This run uses the ASAP7 PDK with modified .lib files. The gates' delay, capacitance and power values were changed, so the results differ from those of the original ASAP7. The other PDK files (.lef, .gds, wire RC) are unchanged.

<file path="config.mk">
export PLATFORM = asap7
export DESIGN_NAME = hart_mem_arbiter
export DESIGN_NICKNAME = d
export VERILOG_FILES = /design/src/rtl/hart_mem_arbiter.sv
export SDC_FILE = /design/constraint.sdc
export NUM_CORES = 1
export LEC_CHECK = 0
export ABC_AREA = 1
export BUFFER_PORTS_ARGS = -buffer_cell BUFx2_ASAP7_75t_R
export CAP_MARGIN = 20
export CORE_ASPECT_RATIO = 0.6
export CORE_MARGIN = 1.2
export CORE_UTILIZATION = 50
export CORNER = TC
export CTS_CLUSTER_SIZE = 24
export DETAILED_ROUTE_END_ITERATION = 8
export PLACE_DENSITY = 0.82
export SETUP_SLACK_MARGIN = 20.0
export SYNTH_ARGS = -nofsm -noshare
export SYNTH_HDL_FRONTEND = slang
export SYNTH_SLANG_ARGS = --single-unit
export TC_NLDM_LIB_FILES = /design/modified/asap7sc7p5t_AO_RVT_TT_nldm_211120.lib /design/modified/asap7sc7p5t_INVBUF_RVT_TT_nldm_220122.lib /design/modified/asap7sc7p5t_OA_RVT_TT_nldm_211120.lib /design/modified/asap7sc7p5t_SIMPLE_RVT_TT_nldm_211120.lib /design/modified/asap7sc7p5t_SEQ_RVT_TT_nldm_220123.lib
</file>
<file path="constraint.sdc">
# times in ps, capacitances in fF
create_clock -name clk -period 375 [get_ports clk]
set_input_delay 37.5 -clock clk [delete_from_list [all_inputs] [get_ports clk]]
set_output_delay 37.5 -clock clk [all_outputs]
set_load 2 [all_outputs]
</file>
<file path="src/rtl/hart_mem_arbiter.sv">
// hart_mem_arbiter: round-robin share of one data-memory port between the barrel harts.
// Latency: request seen in IDLE -> mem_req_valid next cycle; matching memory response -> hart_rsp_valid next cycle.
// Backpressure: the request is held stable while mem_req_ready is low; one transaction is outstanding at a time.
//
// Ports: clk/rst_n (synchronous, active-low reset); hart_req_* level requests from each hart,
// hart_rsp_* one-cycle response pulse; blocked[] to barrel_sched; mem_req_*/mem_rsp_* the
// single memory port, with a 1-bit tag that toggles per accepted request.
// Optional feature: define MEM_ARB_TIMEOUT_EN to end a WAIT after TIMEOUT_CYC cycles with hart_rsp_err=1.

`ifndef HART_NUM
`define HART_NUM 2
`endif

module hart_mem_arbiter #(
  parameter int HART_NUM    = `HART_NUM,
  parameter int ADDR_W      = 32,
  parameter int DATA_W      = 32,
  parameter int TIMEOUT_CYC = 64
) (
  input  logic                         clk,
  input  logic                         rst_n,
  input  logic [HART_NUM-1:0]          hart_req_valid,
  input  logic [HART_NUM-1:0]          hart_req_we,
  input  logic [HART_NUM*ADDR_W-1:0]   hart_req_addr,
  input  logic [HART_NUM*DATA_W-1:0]   hart_req_wdata,
  input  logic [HART_NUM*DATA_W/8-1:0] hart_req_wstrb,
  output logic [HART_NUM-1:0]          hart_rsp_valid,
  output logic [DATA_W-1:0]            hart_rsp_rdata,
  output logic                         hart_rsp_err,
  output logic [HART_NUM-1:0]          blocked,
  output logic                         mem_req_valid,
  input  logic                         mem_req_ready,
  output logic                         mem_req_we,
  output logic [ADDR_W-1:0]            mem_req_addr,
  output logic [DATA_W-1:0]            mem_req_wdata,
  output logic [DATA_W/8-1:0]          mem_req_wstrb,
  output logic                         mem_req_tag,
  input  logic                         mem_rsp_valid,
  input  logic                         mem_rsp_tag,
  input  logic [DATA_W-1:0]            mem_rsp_rdata
);

  localparam int WIN_W = (HART_NUM > 1) ? $clog2(HART_NUM) : 1;
  localparam int STRB_W = DATA_W / 8;

  typedef enum logic [1:0] {S_IDLE, S_REQ, S_WAIT, S_RESP} state_t;

  state_t            state;
  logic [WIN_W-1:0]  last_grant;
  logic [WIN_W-1:0]  winner_q;
  logic [WIN_W-1:0]  win_d;
  logic              tag_q;        // tag of the transaction currently in flight
  logic [DATA_W-1:0] rdata_q;
  logic              rsp_match;
  logic [HART_NUM-1:0] rsp_onehot;

  logic              sel_we;
  logic [ADDR_W-1:0] sel_addr;
  logic [DATA_W-1:0] sel_wdata;
  logic [STRB_W-1:0] sel_wstrb;

`ifdef MEM_ARB_TIMEOUT_EN
  localparam int CNT_W = $clog2(TIMEOUT_CYC + 1);
  logic [CNT_W-1:0] wait_cnt;
  logic             err_q;
  assign hart_rsp_err = err_q;
`else
  assign hart_rsp_err = 1'b0;
`endif

  // Responses carrying a stale tag never match, whatever state we are in.
  assign rsp_match      = mem_rsp_valid && (mem_rsp_tag == tag_q);
  assign hart_rsp_rdata = rdata_q;
  assign blocked        = hart_req_valid & ~hart_rsp_valid;

  // Round-robin: scan starting one past the last grant, wrapping modulo HART_NUM.
  always_comb begin
    logic             found;
    logic [WIN_W-1:0] idx;
    found = 1'b0;
    win_d = last_grant;
    idx   = '0;
    for (int i = 1; i <= HART_NUM; i++) begin
      idx = WIN_W'((int'(last_grant) + i) % HART_NUM);
      if (!found && hart_req_valid[idx]) begin
        found = 1'b1;
        win_d = idx;
      end
    end
  end

  // Field mux for the hart about to be granted.
  always_comb begin
    sel_we    = 1'b0;
    sel_addr  = '0;
    sel_wdata = '0;
    sel_wstrb = '0;
    for (int h = 0; h < HART_NUM; h++) begin
      if (win_d == WIN_W'(h)) begin
        sel_we    = hart_req_we[h];
        sel_addr  = hart_req_addr[h*ADDR_W +: ADDR_W];
        sel_wdata = hart_req_wdata[h*DATA_W +: DATA_W];
        sel_wstrb = hart_req_wstrb[h*STRB_W +: STRB_W];
      end
    end
  end

  always_comb begin
    rsp_onehot           = '0;
    rsp_onehot[winner_q] = 1'b1;
  end

  always_ff @(posedge clk) begin
    if (!rst_n) begin
      state          <= S_IDLE;
      last_grant     <= WIN_W'(HART_NUM - 1);
      winner_q       <= '0;
      tag_q          <= 1'b0;
      rdata_q        <= '0;
      hart_rsp_valid <= '0;
      mem_req_valid  <= 1'b0;
      mem_req_we     <= 1'b0;
      mem_req_addr   <= '0;
      mem_req_wdata  <= '0;
      mem_req_wstrb  <= '0;
      mem_req_tag    <= 1'b0;
`ifdef MEM_ARB_TIMEOUT_EN
      wait_cnt       <= '0;
      err_q          <= 1'b0;
`endif
    end else begin
      hart_rsp_valid <= '0;
      case (state)
        S_IDLE: begin
          if (|hart_req_valid) begin
            winner_q      <= win_d;
            last_grant    <= win_d;
            mem_req_we    <= sel_we;
            mem_req_addr  <= sel_addr;
            mem_req_wdata <= sel_wdata;
            mem_req_wstrb <= sel_wstrb;
            // Present the tag this transaction will own once accepted.
            mem_req_tag   <= ~tag_q;
            mem_req_valid <= 1'b1;
            state         <= S_REQ;
          end
        end
        S_REQ: begin
          if (mem_req_ready) begin
            mem_req_valid <= 1'b0;
            tag_q         <= mem_req_tag;
            state         <= S_WAIT;
`ifdef MEM_ARB_TIMEOUT_EN
            wait_cnt      <= '0;
`endif
          end
        end
        S_WAIT: begin
          if (rsp_match) begin
            rdata_q        <= mem_rsp_rdata;
            hart_rsp_valid <= rsp_onehot;
            state          <= S_RESP;
`ifdef MEM_ARB_TIMEOUT_EN
            err_q          <= 1'b0;
          end else if (wait_cnt == CNT_W'(TIMEOUT_CYC - 1)) begin
            rdata_q        <= '0;
            err_q          <= 1'b1;
            hart_rsp_valid <= rsp_onehot;
            state          <= S_RESP;
          end else begin
            wait_cnt       <= wait_cnt + 1'b1;
`endif
          end
        end
        S_RESP: begin
          // No arbitration here, so the responding hart's still-high request is not re-granted.
          state <= S_IDLE;
        end
        default: state <= S_IDLE;
      endcase
    end
  end

endmodule

</file>
<file path="asap7_excerpts/config.mk">
# Some lines of asap7/config.mk
# A value set with ?= is a default, which the design's own settings replace.
export DONT_USE_CELLS          = *x1p*_ASAP7* *xp*_ASAP7*
export DONT_USE_CELLS          += SDF* ICG*
export PLACE_DENSITY ?= 0.60
export MIN_ROUTING_LAYER       ?= M2
export MIN_CLK_ROUTING_LAYER   ?= M4
export MAX_ROUTING_LAYER       ?= M7
</file>
<file path="asap7_excerpts/tech.lef">
# Some lines of asap7/lef/asap7_tech_1x_201209.lef
LAYER M2
  TYPE ROUTING ;
  DIRECTION HORIZONTAL ;
  WIDTH 0.018 ;
  PITCH 0.045 0.036 ;
END M2
LAYER M3
  TYPE ROUTING ;
  DIRECTION VERTICAL ;
  PITCH 0.036 ;
  WIDTH 0.018 ;
END M3
LAYER M4
  TYPE ROUTING ;
  DIRECTION HORIZONTAL ;
  PITCH 0.048 ;
  WIDTH 0.024 ;
END M4
LAYER M5
  TYPE ROUTING ;
  DIRECTION VERTICAL ;
  PITCH 0.048 ;
  WIDTH 0.024 ;
END M5
LAYER M6
  TYPE ROUTING ;
  DIRECTION HORIZONTAL ;
  PITCH 0.064 ;
  WIDTH 0.032 ;
END M6
LAYER M7
  TYPE ROUTING ;
  DIRECTION VERTICAL ;
  PITCH 0.064 ;
  WIDTH 0.032 ;
  TYPE ROUTING ;
  DIRECTION VERTICAL ;
END M7
# Some lines of asap7/lef/asap7sc7p5t_28_R_1x_220121a.lef
SITE asap7sc7p5t
  CLASS CORE ;
  SIZE 0.054 BY 0.270 ;
END asap7sc7p5t
</file>
<file path="asap7_excerpts/setRC.tcl">
# Some lines of asap7/setRC.tcl
# kohm/um and fF/um, for estimates until the routed wires are extracted.
set_layer_rc -layer M2 -resistance 4.62311E-02 -capacitance 1.84542E-01
set_layer_rc -layer M3 -resistance 3.63251E-02 -capacitance 1.53955E-01
set_layer_rc -layer M4 -resistance 2.03083E-02 -capacitance 1.89434E-01
set_layer_rc -layer M5 -resistance 1.93005E-02 -capacitance 1.71593E-01
set_layer_rc -layer M6 -resistance 1.18619E-02 -capacitance 1.76146E-01
set_layer_rc -layer M7 -resistance 1.25311E-02 -capacitance 1.47030E-01
set_wire_rc -signal -resistance 3.23151E-02 -capacitance 1.73323E-01
set_wire_rc -clock -resistance 5.13971E-02 -capacitance 1.44549E-01
</file>
<file path="asap7_excerpts/modified/cells.lib">
/* modified .lib: these are not the original PDK's values */
/* Excerpt of the modified library that the flow read. It holds, for a selection of cell families,
   the type with the most instances after synthesis of run 1. Some cells of the worst setup path
   after layout of run 1 are included. Some of that path's arcs have their delay table, with only
   the index points near the path's slews and loads. The other tables are samples, cut to their
   first index points. All files have the units and conditions of the first. Other cells, attributes
   and tables are omitted. */
/* /design/modified/asap7sc7p5t_AO_RVT_TT_nldm_211120.lib (modified) */
library (asap7sc7p5t_AO_RVT_TT_nldm_211120) {
  delay_model : table_lookup;
  capacitive_load_unit (1,ff);
  leakage_power_unit : "1pW";
  time_unit : "1ps";
  voltage_unit : "1V";
  nom_voltage : 0.7;
  lu_table_template (delay_template_7x7_x1) {
    variable_1 : input_net_transition;
    variable_2 : total_output_net_capacitance;
  }
  power_lut_template (power_template_7x7_x1) {
    variable_1 : input_transition_time;
    variable_2 : total_output_net_capacitance;
  }
  cell (AOI21x1_ASAP7_75t_R) {
    area : 0.11664;
    leakage_power () {
      value : 92.6801;
    }
    pin (Y) {
      direction : output;
      function : "(!A1 * !B) + (!A2 * !B)";
      max_capacitance : 23.04;
      timing () {
        related_pin : "A1";
        timing_sense : negative_unate;
        timing_type : combinational;
        cell_rise (delay_template_7x7_x1) {
          index_1 ("5, 10, 20");
          index_2 ("0.36, 0.72");
          values ( \
            "9.45759, 11.2263", \
            "10.9012, 12.6531", \
            "13.0551, 15.1641" \
          );
        }
      }
      internal_power () {
        related_pin : "B";
        when : "(!A1 * !A2)";
        rise_power (power_template_7x7_x1) {
          index_1 ("5, 10, 20");
          index_2 ("0.36, 0.72, 1.44");
          values ( \
            "0.451509, 0.458535, 0.467108", \
            "0.441283, 0.450021, 0.457926", \
            "0.440817, 0.440708, 0.443451" \
          );
        }
      }
    }
    pin (A1) {
      direction : input;
      capacitance : 0.956767;
    }
    pin (A2) {
      direction : input;
      capacitance : 0.828429;
    }
    pin (B) {
      direction : input;
      capacitance : 0.975558;
    }
  }
}
/* /design/modified/asap7sc7p5t_INVBUF_RVT_TT_nldm_220122.lib (modified) */
library (asap7sc7p5t_INVBUF_RVT_TT_nldm_211120) {
  lu_table_template (delay_template_7x7_x1) {
    variable_1 : input_net_transition;
    variable_2 : total_output_net_capacitance;
  }
  power_lut_template (power_template_7x7_x1) {
    variable_1 : input_transition_time;
    variable_2 : total_output_net_capacitance;
  }
  cell (BUFx10_ASAP7_75t_R) {
    area : 0.20412;
    pin (Y) {
      direction : output;
      function : "A";
      max_capacitance : 368.64;
      timing () {
        related_pin : "A";
        timing_sense : positive_unate;
        timing_type : combinational;
        cell_rise (delay_template_7x7_x1) {
          index_1 ("40, 80");
          index_2 ("11.52, 23.04, 46.08");
          values ( \
            "57.4482, 66.3698, 82.9264", \
            "72.2734, 81.5195, 98.1137" \
          );
        }
      }
    }
    pin (A) {
      direction : input;
      capacitance : 0.929344;
    }
  }
  cell (BUFx2_ASAP7_75t_R) {
    area : 0.0729;
    leakage_power () {
      value : 114.598;
    }
    pin (Y) {
      direction : output;
      function : "A";
      max_capacitance : 92.16;
      timing () {
        related_pin : "A";
        timing_sense : positive_unate;
        timing_type : combinational;
        cell_fall (delay_template_7x7_x1) {
          index_1 ("20, 40, 80");
          index_2 ("1.44, 2.88, 5.76");
          values ( \
            "39.8033, 44.7879, 53.4659", \
            "50.5531, 55.8141, 64.6385", \
            "65.3815, 71.0496, 80.3283" \
          );
        }
      }
    }
    pin (A) {
      direction : input;
      capacitance : 0.411395;
    }
  }
  cell (INVx1_ASAP7_75t_R) {
    area : 0.04374;
    leakage_power () {
      value : 27.6258;
    }
    pin (Y) {
      direction : output;
      function : "!A";
      max_capacitance : 46.08;
      timing () {
        related_pin : "A";
        timing_sense : negative_unate;
        timing_type : combinational;
        cell_rise (delay_template_7x7_x1) {
          index_1 ("5, 10");
          index_2 ("0.72, 1.44, 2.88");
          values ( \
            "12.6401, 18.0095, 28.5032", \
            "15.9198, 21.2571, 31.6826" \
          );
        }
      }
      internal_power () {
        related_pin : "A";
        rise_power (power_template_7x7_x1) {
          index_1 ("5, 10");
          index_2 ("0.72, 1.44");
          values ( \
            "0.147107, 0.150956", \
            "0.140647, 0.144278" \
          );
        }
      }
    }
    pin (A) {
      direction : input;
      capacitance : 0.588932;
    }
  }
}
/* /design/modified/asap7sc7p5t_OA_RVT_TT_nldm_211120.lib (modified) */
library (asap7sc7p5t_OA_RVT_TT_nldm_211120) {
  lu_table_template (delay_template_7x7_x1) {
    variable_1 : input_net_transition;
    variable_2 : total_output_net_capacitance;
  }
  cell (OAI21x1_ASAP7_75t_R) {
    area : 0.11664;
    leakage_power () {
      value : 106.465;
    }
    pin (Y) {
      direction : output;
      function : "(!A1 * !A2) + (!B)";
      max_capacitance : 46.08;
      timing () {
        related_pin : "A1";
        timing_sense : negative_unate;
        timing_type : combinational;
        cell_rise (delay_template_7x7_x1) {
          index_1 ("5, 10");
          index_2 ("0.72, 1.44");
          values ( \
            "19.63, 25.0447", \
            "22.5123, 27.9813" \
          );
        }
      }
    }
    pin (A1) {
      direction : input;
      capacitance : 0.856548;
    }
    pin (A2) {
      direction : input;
      capacitance : 0.733423;
    }
    pin (B) {
      direction : input;
      capacitance : 0.963031;
    }
  }
}
/* /design/modified/asap7sc7p5t_SIMPLE_RVT_TT_nldm_211120.lib (modified) */
library (asap7sc7p5t_SIMPLE_RVT_TT_nldm_211120) {
  lu_table_template (delay_template_7x7_x1) {
    variable_1 : input_net_transition;
    variable_2 : total_output_net_capacitance;
  }
  cell (AND2x2_ASAP7_75t_R) {
    area : 0.08748;
    pin (Y) {
      direction : output;
      function : "(A * B)";
      max_capacitance : 92.16;
      timing () {
        related_pin : "B";
        timing_sense : positive_unate;
        timing_type : combinational;
        cell_fall (delay_template_7x7_x1) {
          index_1 ("40, 80");
          index_2 ("1.44, 2.88, 5.76");
          values ( \
            "34.2242, 37.7747, 43.6502", \
            "44.3241, 48.1066, 54.3213" \
          );
        }
      }
    }
    pin (A) {
      direction : input;
      capacitance : 0.362494;
    }
    pin (B) {
      direction : input;
      capacitance : 0.394741;
    }
  }
  cell (AND4x1_ASAP7_75t_R) {
    area : 0.10206;
    leakage_power () {
      value : 44.2213;
    }
    pin (Y) {
      direction : output;
      function : "(A * B * C * D)";
      max_capacitance : 46.08;
    }
    pin (A) {
      direction : input;
      capacitance : 0.445965;
    }
    pin (B) {
      direction : input;
      capacitance : 0.414391;
    }
    pin (C) {
      direction : input;
      capacitance : 0.411978;
    }
    pin (D) {
      direction : input;
      capacitance : 0.425834;
    }
  }
  cell (NAND2x1_ASAP7_75t_R) {
    area : 0.08748;
    leakage_power () {
      value : 76.6378;
    }
    pin (Y) {
      direction : output;
      function : "(!A) + (!B)";
      max_capacitance : 46.08;
    }
    pin (A) {
      direction : input;
      capacitance : 0.782245;
    }
    pin (B) {
      direction : input;
      capacitance : 0.782361;
    }
  }
  cell (NAND2x2_ASAP7_75t_R) {
    area : 0.1458;
    pin (Y) {
      direction : output;
      function : "(!A) + (!B)";
      max_capacitance : 92.16;
      timing () {
        related_pin : "A";
        timing_sense : negative_unate;
        timing_type : combinational;
        cell_rise (delay_template_7x7_x1) {
          index_1 ("20, 40, 80");
          index_2 ("1.44, 2.88, 5.76");
          values ( \
            "26.129, 31.2123, 40.975", \
            "35.388, 42.2233, 53.5838", \
            "48.268, 57.9178, 73.2233" \
          );
        }
      }
    }
    pin (A) {
      direction : input;
      capacitance : 1.51842;
    }
    pin (B) {
      direction : input;
      capacitance : 1.61122;
    }
  }
  cell (NOR3x1_ASAP7_75t_R) {
    area : 0.16038;
    leakage_power () {
      value : 43.0956;
    }
    pin (Y) {
      direction : output;
      function : "(!A * !B * !C)";
      max_capacitance : 46.08;
      timing () {
        related_pin : "A";
        timing_sense : negative_unate;
        timing_type : combinational;
        cell_rise (delay_template_7x7_x1) {
          index_1 ("5, 10, 20");
          index_2 ("0.72, 1.44");
          values ( \
            "9.80478, 13.0017", \
            "11.2458, 14.5313", \
            "13.8104, 17.5888" \
          );
        }
      }
    }
    pin (A) {
      direction : input;
      capacitance : 1.39479;
    }
    pin (B) {
      direction : input;
      capacitance : 1.3549;
    }
    pin (C) {
      direction : input;
      capacitance : 1.30931;
    }
  }
  cell (OR2x2_ASAP7_75t_R) {
    area : 0.08748;
    leakage_power () {
      value : 75.093;
    }
    pin (Y) {
      direction : output;
      function : "(A) + (B)";
      max_capacitance : 92.16;
      timing () {
        related_pin : "A";
        timing_sense : positive_unate;
        timing_type : combinational;
        cell_rise (delay_template_7x7_x1) {
          index_1 ("5, 10, 20");
          index_2 ("1.44, 2.88");
          values ( \
            "19.2508, 22.761", \
            "21.0864, 24.6132", \
            "24.59, 28.0713" \
          );
        }
      }
    }
    pin (A) {
      direction : input;
      capacitance : 0.369903;
    }
    pin (B) {
      direction : input;
      capacitance : 0.380158;
    }
  }
  cell (TIELOx1_ASAP7_75t_R) {
    area : 0.04374;
    leakage_power () {
      value : 0.662236;
    }
    pin (L) {
      direction : output;
      function : "0";
    }
  }
}
/* /design/modified/asap7sc7p5t_SEQ_RVT_TT_nldm_220123.lib (modified) */
library (asap7sc7p5t_SEQ_RVT_TT_nldm_220123) {
  lu_table_template (delay_template_7x7) {
    variable_1 : input_net_transition;
    variable_2 : total_output_net_capacitance;
  }
  power_lut_template (passive_power_template_7x1) {
    variable_1 : input_transition_time;
  }
  cell (DFFHQNx1_ASAP7_75t_R) {
    area : 0.2916;
    leakage_power () {
      value : 112.571;
    }
    pin (QN) {
      direction : output;
      function : "IQN";
      max_capacitance : 46.08;
      timing () {
        related_pin : "CLK";
        timing_sense : non_unate;
        timing_type : rising_edge;
        cell_fall (delay_template_7x7) {
          index_1 ("40, 80, 160");
          index_2 ("1.44, 2.88, 5.76");
          values ( \
            "81.4876, 92.5442, 109.079", \
            "91.7772, 102.84, 119.384", \
            "105.654, 116.712, 133.258" \
          );
        }
      }
    }
    pin (CLK) {
      direction : input;
      capacitance : 0.43201;
      internal_power () {
        when : "(!D * !QN)";
        fall_power (passive_power_template_7x1) {
          index_1 ("5, 10");
          values ( \
            "0.694343, 0.69019" \
          );
        }
      }
    }
    pin (D) {
      direction : input;
      capacitance : 0.508528;
    }
    ff (IQN,IQNN) {
      clocked_on : "CLK";
      next_state : "!D";
    }
  }
}
</file>
Results with the modified .lib:
-- Use of the excerpt's cells after synthesis of run 1
- cells by type (library cell ; count ; area of all instances (um^2)):
    AOI21x1 ; 175 ; 20.412
    INVx1 ; 144 ; 6.299
    DFFHQNx1 ; 110 ; 32.076
    NAND2x1 ; 70 ; 6.124
    BUFx2 ; 43 ; 3.135
    AND4x1 ; 34 ; 3.470
    NOR3x1 ; 33 ; 5.293
    AND2x2 ; 6 ; 0.525
    NAND2x2 ; 1 ; 0.146
    OAI21x1 ; 1 ; 0.117
    OR2x2 ; 1 ; 0.087
    TIELOx1 ; 1 ; 0.044
    types not in the excerpt (11) ; 106 ; 9.798
    total ; 725 ; 87.524

-- Cell delays on the worst setup path of the routed design of run 1
Loads are pin plus wire capacitance. Wire resistance can move a delay away from a plain table lookup.
- kind: reg2reg
- launch clock arrival: 114.4 ps
- arcs (library cell ; pins ; transitions ; input wire delay (ps) ; input slew (ps) ; load (fF) ; arc delay (ps) ; arrival at the output (ps)):
    DFFHQNx1 ; CLK->QN ; rise->fall ; 0.0 ; 49.7 ; 2.35 ; 90.9 ; 205.3
    AND2x2 ; B->Y ; fall->fall ; 0.1 ; 42.4 ; 4.39 ; 41.3 ; 246.7
    NAND2x2 ; A->Y ; fall->rise ; 0.5 ; 23.2 ; 5.26 ; 41.1 ; 288.4
    BUFx10 ; A->Y ; rise->rise ; 0.6 ; 53.3 ; 26.03 ; 71.5 ; 360.4
    AOI21x1 ; B->Y ; rise->fall ; 5.6 ; 57.1 ; 0.89 ; 19.7 ; 385.7
    BUFx2 ; A->Y ; fall->fall ; 0.1 ; 34.7 ; 1.32 ; 47.2 ; 433.0
    AOI21x1 ; A1->Y ; fall->rise ; 0.2 ; 16.6 ; 0.62 ; 13.7 ; 446.9
- arrival: 447.0 ps
- required time: 472.1 ps
- slack: 25.2 ps

Results with the modified .lib:
==> impl_metrics.env, run 1 <==
export IMPL_setup_viol=0
export IMPL_syn_nets=902
export IMPL_netlist_top_cell_by_area="DFFHQNx1"
export IMPL_ir_worst_vdd_mv=2.85
export IMPL_period_share_pct=93.3
export IMPL_syn2layout_area_growth_pct=55.0
export IMPL_grt_max_degree=71
export IMPL_grt_pass1_vias=7873
export IMPL_yosysMostFrequentCell="AOI21x1"
export IMPL_hpwl_um=1690
export IMPL_internal_power_mw=0.809
export IMPL_clock_latency_ps=115
export IMPL_ys_warn_count=1
export IMPL_cts_tree="built"
export IMPL_dpl_worst_slack_ps=24.2
export IMPL_row_count=37
export IMPL_grt_first_pass_wirelength_um=3930
export IMPL_setup_tns_ps=0
export IMPL_cts_buffers=9
export IMPL_die_h_um=12.6
export IMPL_skew_ps=6.70
export IMPL_critPathKind="reg -> reg"
export IMPL_drc_errors=0
export IMPL_clockBufferDepth=2
export IMPL_dieWidth_um=19.5
export IMPL_antenna_cells=0
export IMPL_fin_nets=1505
export IMPL_ys_async_sr_fraction_pct=0
export IMPL_ant_nets=0
export IMPL_tightest_slew_ps=196
export IMPL_synth_top_area_share_pct=36.6
export IMPL_whs_ps=3.82
export IMPL_syn_area_um2=87.5
export IMPL_endpoint_kind="flop"
export IMPL_netlist_top_cells_count="175 x AOI21x1, 144 x INVx1, 110 x DFFHQNx1"
export IMPL_grt_overflow=0
export IMPL_yosysUniqueCellTypes=23
export IMPL_wl_m2_um=970
export IMPL_drt_iter0_markers=218
export IMPL_initial_utilization_pct=51.5
export IMPL_viasPerCell=6.50
export IMPL_ys_ff_latch=110
export IMPL_seq_power_share_pct=43.8
export IMPL_drtPass1Iterations=4
export IMPL_layout_setup_ws_ps=25.2
export IMPL_drv_cap=0
export IMPL_status="completed"
export IMPL_synth_ff_type="DFFHQNx1"
export IMPL_pin_count=285
export IMPL_sw_frac_of_total_pct=29.1
export IMPL_portBuffers=283
export IMPL_critical_path_startpoint_type="flop"
export IMPL_multiInputGateArea_um2=43.6
export IMPL_drt_total_wl_um=3030
export IMPL_root_buffer="BUFx4"
export IMPL_clkTransAtPathRegs_ps=50
export IMPL_pwr_share_clk_pct=16.5
export IMPL_hold_viol_final=0
export IMPL_p_sw_mw=0.332
export IMPL_die_area_um2=246
export IMPL_maxSlewHeadroom_pct=38.8
export IMPL_cts_htree_levels=3
export IMPL_final_seq_area_um2=32.1
export IMPL_crit_required_ps=472
export IMPL_wl_m4_um=424
export IMPL_cp_arrival_ps=447
export IMPL_track_usage_pct=12.2
export IMPL_hp_class="in -> reg"
export IMPL_critPathMaxFanout=29
export IMPL_wl_per_cell_um=2.16
export IMPL_final_max_slew_violation_count=0
export IMPL_pwr_density_cell_nw_per_um2=8410
export IMPL_syn_area_per_cell_um2=0.121
export IMPL_cts_sinks=110
export IMPL_finalCriticalPeriod_ps=350
export IMPL_fillCellCount=666
export IMPL_vias=9143
export IMPL_yosysSeqAreaShare_pct=36.6
export IMPL_drive_gt1_share_pct=51.2
export IMPL_core_um2=170
export IMPL_p_leak_nw=80.7
export IMPL_synthTopCellsByArea="DFFHQNx1 37%, AOI21x1 23%, AO21x1 7.6%"
export IMPL_max_freq_ghz=2.86
export IMPL_final_util_pct=79.8
export IMPL_dr_wl_m3_um=1480
export IMPL_gp_congestion=0.567
export IMPL_comb_power_share_pct=39.7
export IMPL_rsz0062_at_grt="true"
export IMPL_syn_inst=725
flip-flops by register name (all words and copies together), names as in the netlist:
register and count:
mem_req_wdata 32, mem_req_tag 1, last_grant 1, tag_q 1
winner_q 1, hart_rsp_valid 2, state 2, mem_req_we 1
mem_req_addr 32, hart_rsp_rdata 32, mem_req_valid 1, mem_req_wstrb 4
layer usage:
metal	up-vias	GRT usage [%]	part of all wire (%)
M1	3531	-	-
M2	4601	26.8	32
M3	831	22.5	49
M4	180	6.28	14
M5	0	4.27	5.1
M6	0	0	0
M7	-	0	0
critical path, stage by stage (launching register included):
cell	delay, ps
DFFHQNx1	91
AND2x2	41
NAND2x2	41
BUFx10	71
AOI21x1	20
BUFx2	47
AOI21x1	14
final timing paths:
check / endpoint / startpoint / slack (ps) / depth (start not counted)
max: mem_req_addr[15] / state[0] / 25 / 6
min: state[0] / hart_req_valid[0] / 4 / 5
max reg2reg: mem_req_addr[15] / state[0] / 25 / 6
min reg2reg: mem_req_tag / mem_req_tag / 75 / 1
layout by cell type, fill, tap and decap left out, types with 8 or more instances in the layout:
| cell | n |
|---|---|
| AOI21x1 | 175 |
| BUFx6f | 12 |
| NAND2x1 | 70 |
| BUFx4 | 10 |
| BUFx2 | 631 |
| DFFHQNx1 | 110 |
| AND4x1 | 34 |
| AO21x1 | 75 |
| NOR3x1 | 33 |
| INVx1 | 144 |
| BUFx3 | 8 |
kinds of logic after synthesis:
| kind of cell | Yosys count | synth area share, % |
|---|---|---|
| simple gates | 152 | 18.7 |
| buf+inv | 209 | 13.5 |
| flops | 110 | 36.6 |
| other cells | 1 | 0.0500 |
| compound gates | 253 | 31.2 |
area by class of cell:
type                    count  area share [%]
repair buffers            655            36.4
multi-input cells         405            32.2
tie cells                   1          0.0322
clock inverters             6           0.548
well taps                  74            1.59
clock buffers              10           0.752
flip-flops and latches    110            23.6
inverters                 146            4.83
power groups by stage:
stage / Clock, mW / Sequential (mW) / Combinational (mW)
final: 0.188 / 0.500 / 0.453
after global routing: 0.198 / 0.502 / 0.468
after CTS: 0.188 / 0.497 / 0.406
after detailed placement: 0 / 0.517 / 0.358
after global placement: 0 / 0.516 / 0.356
after floorplan: 0 / 0.514 / 0.260
per-stage QoR:
step	cell area [um2]	total power, mW	cells
after floorplan	87.5	0.774	725
after global placement	108	0.872	1042
after detailed placement	108	0.874	1042
after CTS	125	1.09	1271
after global routing	136	1.17	1407
final	136	1.14	1407
what timing repair did:
action	4_1_cts	5_1_grt
endpoints found under the hold margin	110	65
hold buffers	213	135
setup endpoints to repair	1	16
gates resized for setup	1	6
setup buffers	0	1
(Power assumes the default switching activity.)
==> inputs of run 2 (changes only) <==
HOLD_SLACK_MARGIN = 8.0   (was not set)
REMOVE_ABC_BUFFERS = 1   (was not set)
Results with the modified .lib:
==> impl_metrics.env, run 2 (synthesized netlist as in run 1, its figures left out) <==
export IMPL_rsz0062_at_grt="true"
export IMPL_crit_required_ps=470
export IMPL_drv_cap=0
export IMPL_drive_gt1_share_pct=54.4
export IMPL_gp_congestion=0.556
export IMPL_finalCriticalPeriod_ps=350
export IMPL_initial_utilization_pct=51.5
export IMPL_critPathKind="reg -> reg"
export IMPL_wl_m4_um=495
export IMPL_p_sw_mw=0.339
export IMPL_drt_iter0_markers=194
export IMPL_grt_pass1_vias=8048
export IMPL_crit_chain="AND2x2 -> NAND2x2 -> BUFx6f -> AOI21x1 -> AOI21x1"
export IMPL_pwr_share_clk_pct=16.8
export IMPL_final_common_cell="BUFx2"
export IMPL_antenna_cells=0
export IMPL_internal_power_mw=0.830
export IMPL_die_h_um=12.6
export IMPL_wl_per_cell_um=2.27
export IMPL_drt_total_wl_um=3400
export IMPL_clockBufferDepth=2
export IMPL_p_leak_nw=85.9
export IMPL_whs_ps=14.1
export IMPL_ant_nets=0
export IMPL_drc_errors=0
export IMPL_comb_power_share_pct=40.3
export IMPL_pin_count=285
export IMPL_hold_viol_final=0
export IMPL_skew_ps=7.23
export IMPL_seq_power_share_pct=42.9
export IMPL_ir_worst_vdd_mv=3.60
export IMPL_cts_tree="built"
export IMPL_dieWidth_um=19.5
export IMPL_root_buffer="BUFx4"
export IMPL_fillCellCount=590
export IMPL_grt_max_degree=71
export IMPL_cts_htree_levels=3
export IMPL_drtPass1Iterations=4
export IMPL_tightest_slew_ps=208
export IMPL_hpwl_um=1700
export IMPL_status="completed"
export IMPL_sw_frac_of_total_pct=29.0
export IMPL_fin_area_um2=142
export IMPL_hp_class="in -> reg"
export IMPL_clkTransAtPathRegs_ps=53
export IMPL_clock_latency_ps=114
export IMPL_dr_wl_m3_um=1670
export IMPL_endpoint_kind="flop"
export IMPL_vias=9972
export IMPL_final_cells=1498
export IMPL_most_common_layout_cells="722 x BUFx2, 175 x AOI21x1, 144 x INVx1"
export IMPL_slowest_delay_ps=91
export IMPL_setup_viol=0
export IMPL_post_cts_setup_buffers=0
export IMPL_final_max_slew_violation_count=0
export IMPL_place_inst=1043
export IMPL_grt_overflow=0
export IMPL_core_um2=170
export IMPL_period_share_pct=93.2
export IMPL_syn2layout_area_growth_pct=62.4
export IMPL_fin_nets=1596
export IMPL_placed_cell_area_um2=108
export IMPL_cpMaxStageDelayCell="DFFHQNx1"
export IMPL_track_usage_pct=12.2
export IMPL_cp_common_cell="AOI21x1"
export IMPL_grt_first_pass_wirelength_um=3950
export IMPL_wl_m2_um=992
export IMPL_critPathMaxFanout=37
export IMPL_critical_path_startpoint_type="flop"
export IMPL_cts_sinks=110
export IMPL_maxSlewHeadroom_pct=34.9
export IMPL_die_area_um2=246
export IMPL_cp_arrival_ps=444
export IMPL_max_freq_ghz=2.86
export IMPL_row_count=37
export IMPL_cts_buffers=9
export IMPL_pwr_density_cell_nw_per_um2=8220
export IMPL_viasPerCell=6.66
export IMPL_portBuffers=283
## run 2: per-stage QoR
step	total power, mW	setup slack [ps]	TNS [ps]	util [%]
global placement	0.872	29.0	0	63.7
floorplan	0.822	-487	-36129	-
global route	1.19	14.4	0	83.6
CTS	1.10	24.8	0	73.9
detailed placement	0.875	31.7	0	63.7
finish	1.17	25.4	0	83.6
## run 2: critical path, delay by kind of cell (launching register included)
kind | cells | cell delay (ps)
simple gates | 2 | 94
flops | 1 | 91
compound gates | 2 | 55
buf+inv | 1 | 82
## run 2: final cells by class
class | count | area (um2) | area share [%]
clock buffers | 12 | 1.27 | 0.892
tie cells | 1 | 0.0437 | 0.0308
clock inverters | 4 | 0.365 | 0.256
inverters | 146 | 6.52 | 4.59
repair buffers | 746 | 56.1 | 39.5
well taps | 74 | 2.16 | 1.52
multi-input cells | 405 | 43.6 | 30.7
flip-flops and latches | 110 | 32.1 | 22.6
## run 2: power groups by stage
| stage | sequential (mW) | combinational, mW | clock (mW) |
|---|---|---|---|
| floorplan | 0.514 | 0.307 | 0 |
| global placement | 0.517 | 0.355 | 0 |
| detailed placement | 0.517 | 0.358 | 0 |
| CTS | 0.498 | 0.403 | 0.195 |
| global route | 0.502 | 0.485 | 0.204 |
| finish | 0.501 | 0.471 | 0.196 |
## run 2: timing repair
item | 4_1_cts | 5_1_grt
hold buffers | 215 | 224
cloned | 0 | 0
hold endpoints to repair | 110 | 74
endpoints found under the setup margin | 1 | 17
resized for setup | 1 | 3
## run 2: per-layer routing
layer	track usage, %	part of all wire, %
M7	0	0
M6	0	0
M5	3.84	7.3
M4	6.94	15
M3	23.2	49
M2	26.1	29
## run 2: worst paths after layout
check / to / slack [ps] / startpoint / depth (start not counted)
hold / removal: hart_rsp_rdata[5] / 14 / mem_rsp_rdata[5] / 5
setup reg to reg: mem_req_wdata[31] / 25 / state[1] / 5
setup / recovery: mem_req_wdata[31] / 25 / state[1] / 5
hold reg to reg: hart_rsp_valid[0] / 73 / winner_q / 1
==> inputs of run 3 (changes only) <==
CORE_UTILIZATION = 45   (was 50)
PLACE_DENSITY = 0.78   (was 0.82)
clock period = 315 ps   (was 375 ps; I/O delays follow)
Results with the modified .lib:
==> impl_metrics.env, run 3 (synthesized netlist as in run 1, its figures left out) <==
export IMPL_drt_total_wl_um=3880
export IMPL_pwr_density_cell_nw_per_um2=9400
export IMPL_hold_viol_final=0
export IMPL_critPathKind="reg -> reg"
export IMPL_violations="negative setup slack"
export IMPL_cts_tree="built"
export IMPL_finalCriticalPeriod_ps=321
export IMPL_fin_area_um2=164
export IMPL_cts_sinks=110
export IMPL_pin_count=285
export IMPL_crit_required_ps=415
export IMPL_cts_htree_levels=3
export IMPL_final_max_slew_violation_count=0
export IMPL_clockBufferDepth=2
export IMPL_die_area_um2=269
export IMPL_grt_max_degree=47
export IMPL_final_common_cell="BUFx2"
export IMPL_cp_arrival_ps=421
export IMPL_most_common_layout_cells="659 x BUFx2, 175 x AOI21x1, 154 x BUFx3"
export IMPL_wl_m4_um=528
export IMPL_max_freq_ghz=3.12
export IMPL_layout_setup_ws_ps=-5.97
export IMPL_drtPass1Iterations=4
export IMPL_maxSlewHeadroom_pct=71.0
export IMPL_placed_cell_area_um2=110
export IMPL_portBuffers=283
export IMPL_drv_cap=0
export IMPL_row_count=39
export IMPL_clkTransAtPathRegs_ps=53
export IMPL_gp_congestion=0.566
export IMPL_die_h_um=13.2
export IMPL_p_leak_nw=120
export IMPL_dr_wl_m3_um=2000
export IMPL_multiInputGateArea_um2=43.8
export IMPL_critical_path_startpoint_type="flop"
export IMPL_core_um2=189
export IMPL_dpl_worst_slack_ps=14.0
export IMPL_tightest_slew_ps=92.8
export IMPL_rsz0062_at_grt="true"
export IMPL_period_share_pct=102
export IMPL_syn2layout_area_growth_pct=86.8
export IMPL_track_usage_pct=11.9
export IMPL_wl_m2_um=1130
export IMPL_viasPerCell=6.53
export IMPL_clock_latency_ps=116
export IMPL_fin_nets=1751
export IMPL_ant_nets=0
export IMPL_skew_ps=7.44
export IMPL_final_seq_area_um2=32.1
export IMPL_drt_iter0_markers=137
export IMPL_vias=10800
export IMPL_hpwl_um=1780
export IMPL_status="complete, but fails checks"
export IMPL_endpoint_kind="flop"
export IMPL_fillCellCount=565
export IMPL_hp_class="in -> reg"
export IMPL_drc_errors=0
export IMPL_grt_pass1_vias=8376
export IMPL_initial_utilization_pct=46.4
export IMPL_antenna_cells=0
export IMPL_ir_worst_vdd_mv=3.93
export IMPL_cts_buffers=9
export IMPL_wl_per_cell_um=2.34
export IMPL_grt_first_pass_wirelength_um=4180
export IMPL_critPathMaxFanout=7
export IMPL_grt_overflow=0
export IMPL_root_buffer="BUFx4"
export IMPL_drive_gt1_share_pct=61.6
export IMPL_setup_viol=25
export IMPL_dieWidth_um=20.4
[run 3: changes by cell type in the layout (fill, tap and decap cells not counted), moves of 2 or more]
cell | previous run | this run
BUFx4f | 1 | 3
BUFx2 | 722 | 659
BUFx6f | 17 | 65
INVx1 | 144 | 102
NOR2x2 | 0 | 2
BUFx12f | 1 | 19
BUFx3 | 4 | 154
INVx4 | 3 | 1
INVx2 | 0 | 42
[run 3: worst paths after layout]
check / start / endpoint / slack [ps] / cells past startpoint
setup / recovery: state[0] / mem_req_wdata[6] / -6 / 6
hold / removal: hart_req_wdata[13] / mem_req_wdata[13] / 14 / 5
setup reg to reg: state[0] / mem_req_wdata[6] / -6 / 6
hold reg to reg: winner_q / hart_rsp_valid[0] / 79 / 1
[run 3: area by class of cell]
| cell class | instances | share of cell area (%) |
|---|---|---|
| clock buffers | 10 | 0.624 |
| clock inverters | 6 | 0.455 |
| inverters | 146 | 4.40 |
| multi-input cells | 406 | 26.8 |
| flip-flops and latches | 110 | 19.6 |
| well taps | 78 | 1.39 |
| tie cells | 1 | 0.0268 |
| repair buffers | 900 | 46.7 |
[run 3: power by group]
group          total (mW)  internal [mW]  switching, mW
Clock               0.228         0.0874          0.140
Combinational       0.713          0.441          0.272
Sequential          0.597          0.571         0.0257
Total                1.54           1.10          0.437
[run 3: layer usage]
layer | track usage, % | vias to the layer above | share of wire [%]
M4 | 5.66 | 242 | 14
M7 | 0 | - | 0
M1 | - | 4024 | -
M2 | 25.3 | 5499 | 29
M3 | 23.6 | 1055 | 52
M5 | 3.75 | 0 | 5.6
M6 | 0 | 0 | 0
[run 3: repair_timing]
| action | CTS | global route |
|---|---|---|
| resized for setup | 179 | 79 |
| setup buffers | 51 | 34 |
| hold buffers | 228 | 255 |
| pin swaps | 3 | 46 |
| endpoints found under the setup margin | 195 | 209 |
| gates cloned | 0 | 11 |
| endpoints found under the hold margin | 110 | 69 |
[run 3: per-stage QoR]
stage	power, mW	hold slack, ps	util, %	std cells	setup TNS (ps)
final	1.54	14.2	86.6	1657	-61.3
after CTS	1.38	-58.8	72.8	1357	0
after detailed placement	1.06	70.9	58.3	1062	0
after floorplan	0.978	31.5	-	662	-42465
after global placement	1.06	70.3	58.3	1062	0
after global routing	1.57	8.24	86.6	1657	-366
[run 3: worst max-delay path, stage by stage (launching register included)]
cell and delay [ps]:
DFFHQNx1 91, AND2x2 36, NAND2x2 42, BUFx6f 57, BUFx12f 40, AOI21x1 16
AOI21x1 18
